`src/rtl/load_store_unit_pkg.sv`:
```
// Shared types and Funct3 decode helpers for the load/store unit.
package load_store_unit_pkg;

   localparam int unsigned XLEN = 32;

   typedef logic [XLEN-1:0] word_t;

   typedef enum logic [1:0] {LSU_IDLE, LSU_BUS, LSU_DONE} lsu_state_e;
   typedef enum logic [1:0] {SZ_B, SZ_H, SZ_W} lsu_size_e;

   localparam logic [2:0] FUNCT3_LB  = 3'b000;
   localparam logic [2:0] FUNCT3_LH  = 3'b001;
   localparam logic [2:0] FUNCT3_LW  = 3'b010;
   localparam logic [2:0] FUNCT3_LBU = 3'b100;
   localparam logic [2:0] FUNCT3_LHU = 3'b101;

   // Unlisted encodings fall through to a word access.
   function automatic lsu_size_e decode_size(input logic [2:0] f3);
      case (f3)
         FUNCT3_LB, FUNCT3_LBU: decode_size = SZ_B;
         FUNCT3_LH, FUNCT3_LHU: decode_size = SZ_H;
         default:               decode_size = SZ_W;
      endcase
   endfunction

   function automatic logic funct3_unsigned(input logic [2:0] f3);
      funct3_unsigned = (f3 == FUNCT3_LBU) || (f3 == FUNCT3_LHU);
   endfunction

endpackage

```
`src/rtl/load_store_unit_align.sv`:
```
// Byte-lane steering: store enables/replication, load lane select/extension, misalign check.
module lsu_align
   import load_store_unit_pkg::*;
(
   input  logic [1:0] offset,
   input  lsu_size_e  size,
   input  logic       load_unsigned,
   input  word_t      store_data,
   input  word_t      bus_word,
   output logic [3:0] be,
   output word_t      wdata,
   output word_t      load_data,
   output logic       misaligned
);

   word_t lane;

   assign lane = bus_word >> {offset, 3'b000};

   always_comb begin
      be         = 4'b1111;
      wdata      = store_data;
      load_data  = lane;
      misaligned = 1'b0;
      case (size)
         SZ_B: begin
            be        = 4'(1) << offset;
            wdata     = {4{store_data[7:0]}};
            load_data = load_unsigned ? {24'b0, lane[7:0]} : {{24{lane[7]}}, lane[7:0]};
         end
         SZ_H: begin
            be         = offset[1] ? 4'b1100 : 4'b0011;
            wdata      = {2{store_data[15:0]}};
            load_data  = load_unsigned ? {16'b0, lane[15:0]} : {{16{lane[15]}}, lane[15:0]};
            misaligned = offset[0];
         end
         default: begin
            misaligned = |offset;
         end
      endcase
   end

endmodule

```
`src/rtl/load_store_unit.sv`:
```
// Data-memory stage: captures a load/store, runs a req/ack bus transfer with timeout, stalls the core.
module load_store_unit
   import load_store_unit_pkg::*;
#(
   parameter int unsigned TIMEOUT_CYCLES = 16
)
(
   input  logic        clk,
   input  logic        reset,
   input  logic        MemRead,
   input  logic        MemWrite,
   input  logic [2:0]  Funct3,
   input  logic [31:0] ALUResult,
   input  logic [31:0] WriteData,
   output logic [31:0] ReadData,
   output logic        Stall,
   output logic        MisalignErr,
   output logic        TimeoutErr,
   output logic        bus_req,
   output logic        bus_we,
   output logic [29:0] bus_addr,
   output logic [3:0]  bus_be,
   output logic [31:0] bus_wdata,
   input  logic        bus_ack,
   input  logic [31:0] bus_rdata
);

   localparam int unsigned   CNT_W    = $clog2(TIMEOUT_CYCLES);
   localparam logic [CNT_W-1:0] CNT_LAST = CNT_W'(TIMEOUT_CYCLES - 1);

   lsu_state_e       state_q, state_d;
   logic [CNT_W-1:0] cnt_q;
   logic [29:0]      waddr_q;
   logic [1:0]       off_q;
   lsu_size_e        size_q;
   logic             uns_q;
   logic             we_q;
   logic [3:0]       be_q;
   word_t            wdata_q;
   word_t            rdata_q;
   logic             timeout_q;

   logic             access;
   logic             capture;
   logic             ack_done;
   logic             expire;
   logic [1:0]       sel_off;
   lsu_size_e        sel_size;
   logic             sel_uns;
   logic [3:0]       al_be;
   word_t            al_wdata;
   word_t            al_load;
   logic             al_mis;

   assign access = MemRead | MemWrite;

   // One aligner serves both phases: live request in IDLE, captured request while on the bus.
   assign sel_off  = (state_q == LSU_IDLE) ? ALUResult[1:0] : off_q;
   assign sel_size = (state_q == LSU_IDLE) ? decode_size(Funct3) : size_q;
   assign sel_uns  = (state_q == LSU_IDLE) ? funct3_unsigned(Funct3) : uns_q;

   lsu_align u_align (
      .offset        (sel_off),
      .size          (sel_size),
      .load_unsigned (sel_uns),
      .store_data    (WriteData),
      .bus_word      (bus_rdata),
      .be            (al_be),
      .wdata         (al_wdata),
      .load_data     (al_load),
      .misaligned    (al_mis)
   );

   always_comb begin
      state_d     = state_q;
      Stall       = 1'b0;
      MisalignErr = 1'b0;
      TimeoutErr  = 1'b0;
      ReadData    = rdata_q;
      bus_req     = 1'b0;
      bus_we      = 1'b0;
      bus_addr    = '0;
      bus_be      = '0;
      bus_wdata   = '0;
      capture     = 1'b0;
      ack_done    = 1'b0;
      expire      = 1'b0;
      case (state_q)
         LSU_IDLE: begin
            if (access) begin
               if (al_mis) begin
                  MisalignErr = 1'b1;
                  ReadData    = '0;
               end else begin
                  Stall   = 1'b1;
                  capture = 1'b1;
                  state_d = LSU_BUS;
               end
            end
         end
         LSU_BUS: begin
            bus_req   = 1'b1;
            Stall     = 1'b1;
            bus_we    = we_q;
            bus_addr  = waddr_q;
            bus_be    = be_q;
            bus_wdata = wdata_q;
            if (bus_ack) begin
               ack_done = 1'b1;
               state_d  = LSU_DONE;
            end else if (cnt_q == CNT_LAST) begin
               expire  = 1'b1;
               state_d = LSU_DONE;
            end
         end
         LSU_DONE: begin
            TimeoutErr = timeout_q;
            state_d    = LSU_IDLE;
         end
         default: state_d = LSU_IDLE;
      endcase
   end

   always_ff @(posedge clk or posedge reset) begin
      if (reset) state_q <= LSU_IDLE;
      else       state_q <= state_d;
   end

   // Capture registers, timeout counter and load result.
   always_ff @(posedge clk or posedge reset) begin
      if (reset) begin
         cnt_q     <= '0;
         waddr_q   <= '0;
         off_q     <= '0;
         size_q    <= SZ_B;
         uns_q     <= 1'b0;
         we_q      <= 1'b0;
         be_q      <= '0;
         wdata_q   <= '0;
         rdata_q   <= '0;
         timeout_q <= 1'b0;
      end else begin
         if (capture) begin
            waddr_q <= ALUResult[31:2];
            off_q   <= ALUResult[1:0];
            size_q  <= sel_size;
            uns_q   <= sel_uns;
            we_q    <= MemWrite;
            be_q    <= al_be;
            wdata_q <= MemWrite ? al_wdata : '0;
         end
         if (state_q == LSU_BUS && state_d == LSU_BUS) cnt_q <= cnt_q + CNT_W'(1);
         else                                          cnt_q <= '0;
         if (ack_done && !we_q) rdata_q <= al_load;
         else if (expire)       rdata_q <= '0;
         timeout_q <= expire;
      end
   end

endmodule
```
`config.mk`:
```
export PLATFORM = asap7
export DESIGN_NAME = load_store_unit
export DESIGN_NICKNAME = d
export VERILOG_FILES = /design/src/rtl/load_store_unit_pkg.sv /design/src/rtl/load_store_unit_align.sv /design/src/rtl/load_store_unit.sv
export SDC_FILE = /design/constraint.sdc
export NUM_CORES = 1
export LEC_CHECK = 0
export ABC_CLOCK_PERIOD_IN_PS = 420
export BUFFER_PORTS_ARGS = -buffer_cell BUFx2_ASAP7_75t_R
export CAP_MARGIN = 10
export CELL_PAD_IN_SITES_DETAIL_PLACEMENT = 0
export CELL_PAD_IN_SITES_GLOBAL_PLACEMENT = 2
export CORE_UTILIZATION = 35
export CORNER = TC
export DETAILED_ROUTE_END_ITERATION = 16
export PLACE_DENSITY = 0.87
export SYNTH_ARGS = -nofsm -noshare
export SYNTH_HDL_FRONTEND = slang
export SYNTH_SLANG_ARGS = --single-unit
```
`constraint.sdc`:
```
# times in ps, capacitances in fF
create_clock -name clk -period 420 [get_ports clk]
set_input_delay 42 -clock clk [delete_from_list [all_inputs] [get_ports clk]]
set_output_delay 42 -clock clk [all_outputs]
set_load 3 [all_outputs]
```
==> run summary <==
Clock tree sinks: 111
Sequential fraction of the synthesis area: 0.432
CP endpoint kind: output port
Drc violations: 0
Final setup violation count: 0
TritonCTS clock tree: done
Nature of the critical path startpoint: flop
Initial DRC count: 239
Final hold vios: 0
Asr flop ratio synth: 1.00
PD cells: 14900 mW/mm²
Final Skew: 5.49 ps
Vias in the first global route: 7435
GRT Total Usage: 0.0930
Synth Warn #: 1
Post-Syn Area: 97.4 µm²
Syn Inst Count: 711
Rows: 61
Critical path type: flop to output port
I/O pin cnt: 207
Final #Nets: 1186
Final Critical Period: 417 ps
Hpwl dp: 1.95 mm
Final ANT Viol Nets: 0
Global-route wire length before repair: 4.08 mm
Max_cap viols: 0
Fin Hold WS: 2.54 ps
RePlAce Congestion: 0.567
Final worst-path cycle share: 0.994
Worst VDD drop: 5.26 mV
Pins Over Slew Limit: 0
Clock Pin Slew Worst Setup and Hold Paths: 35 ps
Routed length on M3: 1.23 mm
H-tree levels: 3
Layout cell share with drive strength beyond 1: 0.428
IO Port Bufs: 206
Top layer in use: M5
Vias: 8265
DR WL/cell: 2.24 µm
Post-Place Cells: 1118
Post-synth top flop: DFFASRHQNx1
M2 wire length: 1.03 mm
Horiz. Die Dim: 18.7 µm
Clock Latency Late Sink: 70 ps
Synthesized area per cell: 0.137 µm²
Max transition margin: 0.294
1st-pass router iterations: 4
Clock Root Buffer: BUFx4
Die area: 349 µm²
Fin cells: 1209
Die height: 18.7 µm
Number of synthesized register bits: 111
Hold Path Class: input pin to async pin
Num CTS Buffers: 9
Total wire length: 2.71 mm
Status: complete, no violations
Worst path arrival time: 375 ps
Post-synth cell types: 35
RSZ-0062 raised after global routing: true
Initial core utilization: 0.355
Critical Path RT: 378 ps
Clock buffer depth: 2
F_max: 2400 MHz
M4 Wirelength: 291 µm
Max FO, Critical Path: 11
Slew @ Worst Pin: 226 ps
Grt total ovfl: 0
Core ar.: 274 µm²
LEAKAGE: 96.3 nW
Largest net degree at the start of global routing: 112
Via/cell ratio: 6.84
Area growth syn-to-layout: 33.5%
ANT cells: 0
## registers in the layout, indices dropped and copies added (netlist names)
register / cells
size_q: 2
uns_q: 1
cnt_q: 4
timeout_q: 1
off_q: 2
wdata_q: 32
be_q: 4
waddr_q: 30
state_q: 2
rdata_q: 32
we_q: 1
## layout by cell type, fill, tap and decap left out, types with 4 or more instances in the layout
cell type    count
OA211x2         17
OA21x2          45
AO32x1           7
OR2x2           11
OR3x1            9
DFFASRHQNx1    111
AND2x2          33
AO221x1         17
BUFx6f          27
AO22x1           7
AND3x1          77
INVx1           59
TIEHIx1        111
NAND2x1         52
OAI22x1          9
OAI21x1          6
AO222x2         10
BUFx2          233
AO21x1          68
BUFx3           42
NOR2x1          68
NOR2x2          16
AOI21x1         12
BUFx4            9
AND2x4           4
## stage by stage
| stage | util | setup TNS [ps] | power [W] | cell area, µm² | setup slack (ps) |
|---|---|---|---|---|---|
| 3_3_place_gp | 0.434 | 0 | 0.00164 | 119 | 28.4 |
| 2_1_floorplan | - | 0 | 0.00143 | 102 | 65.2 |
| 4_1_cts | 0.462 | -57.5 | 0.00190 | 127 | -4.13 |
| 5_1_grt | 0.475 | -329 | 0.00201 | 130 | -12.5 |
| 6_report | 0.475 | 0 | 0.00194 | 130 | 2.55 |
| 3_5_place_dp | 0.434 | 0 | 0.00165 | 119 | 21.4 |
## power by group
part	leakage, nW	switching, W	internal [W]
Sequential	19.0	0.000102	0.000473
Clock	2.29	0.000119	0.0000600
Combinational	75.1	0.000623	0.000561
## area by class of cell
class | count | area, µm²
tie cells | 111 | 4.86
inverters | 60 | 2.65
fillers | 1497 | 144
clock inverters | 6 | 1.28
repair buffers | 305 | 25.1
clock buffers | 10 | 1.12
flip-flops and latches | 111 | 42.1
well taps | 122 | 3.56
multi-input cells | 484 | 49.3
## kinds of logic after synthesis
family / synth area share
other cells: 0.000449
buf+inv: 0.0714
compound gates: 0.240
simple gates: 0.254
xor+xnor: 0.00165
flops: 0.432
## timing repair
| action | 4_1_cts | 5_1_grt |
|---|---|---|
| setup buffers | 8 | 4 |
| endpoints found under the setup margin | 63 | 63 |
| hold buffers | 39 | 20 |
| cloned | 4 | 0 |
| hold endpoints to repair | 40 | 20 |
| pin swaps | 4 | 3 |
| resized for setup | 54 | 33 |
## metal layers
layer  GRT usage  vias to the layer above
M1             -                     3071
M2         0.221                     4526
M3         0.169                      538
M4        0.0341                      130
M5        0.0370                        0
M6             0                        0
M7             0                        -
## critical path, stage by stage, from the launching register on
cell         delay, ps
DFFASRHQNx1         83
NAND2x2             32
OR2x2               43
AND2x4              30
AOI22x1             15
NOR2x2              28
BUFx6f              34
NOR2x1              13
BUFx3               23
## cells in the mapped netlist (all sizes together), types with 2 or more instances
cell       count  area [µm²]
AO32           7       0.816
AOI21         12        1.40
AOI22          2       0.292
OAI22          9        1.31
OAI21          6       0.700
AO31           2       0.467
AND3          77        6.74
INV           60        2.62
AO22           7       0.919
NOR3           2       0.321
AO221         18        2.62
DFFASRHQN    111        42.1
AND2          37        3.35
AO21          68        5.95
NAND2         54        4.78
OA211         17        1.98
BUF           55        4.33
OR2           11       0.962
NOR2          84        7.41
OA21          45        4.59
OR3            9       0.787
AO222         10        1.75
## path summary, 6_finish.rpt
kind,to,cells after the start,start,slack (ps)
setup / recovery,ReadData[14],8,state_q[1],3
hold / removal,rdata_q[29],3,reset,3
setup reg to reg,wdata_q[30],9,state_q[1],22
hold reg to reg,be_q[0],1,be_q[0],59
max in group asynchronous,rdata_q[15],3,reset,346
min in group clk,waddr_q[21],3,ALUResult[23],5
Note: power is estimated with default switching activity, not from simulation.
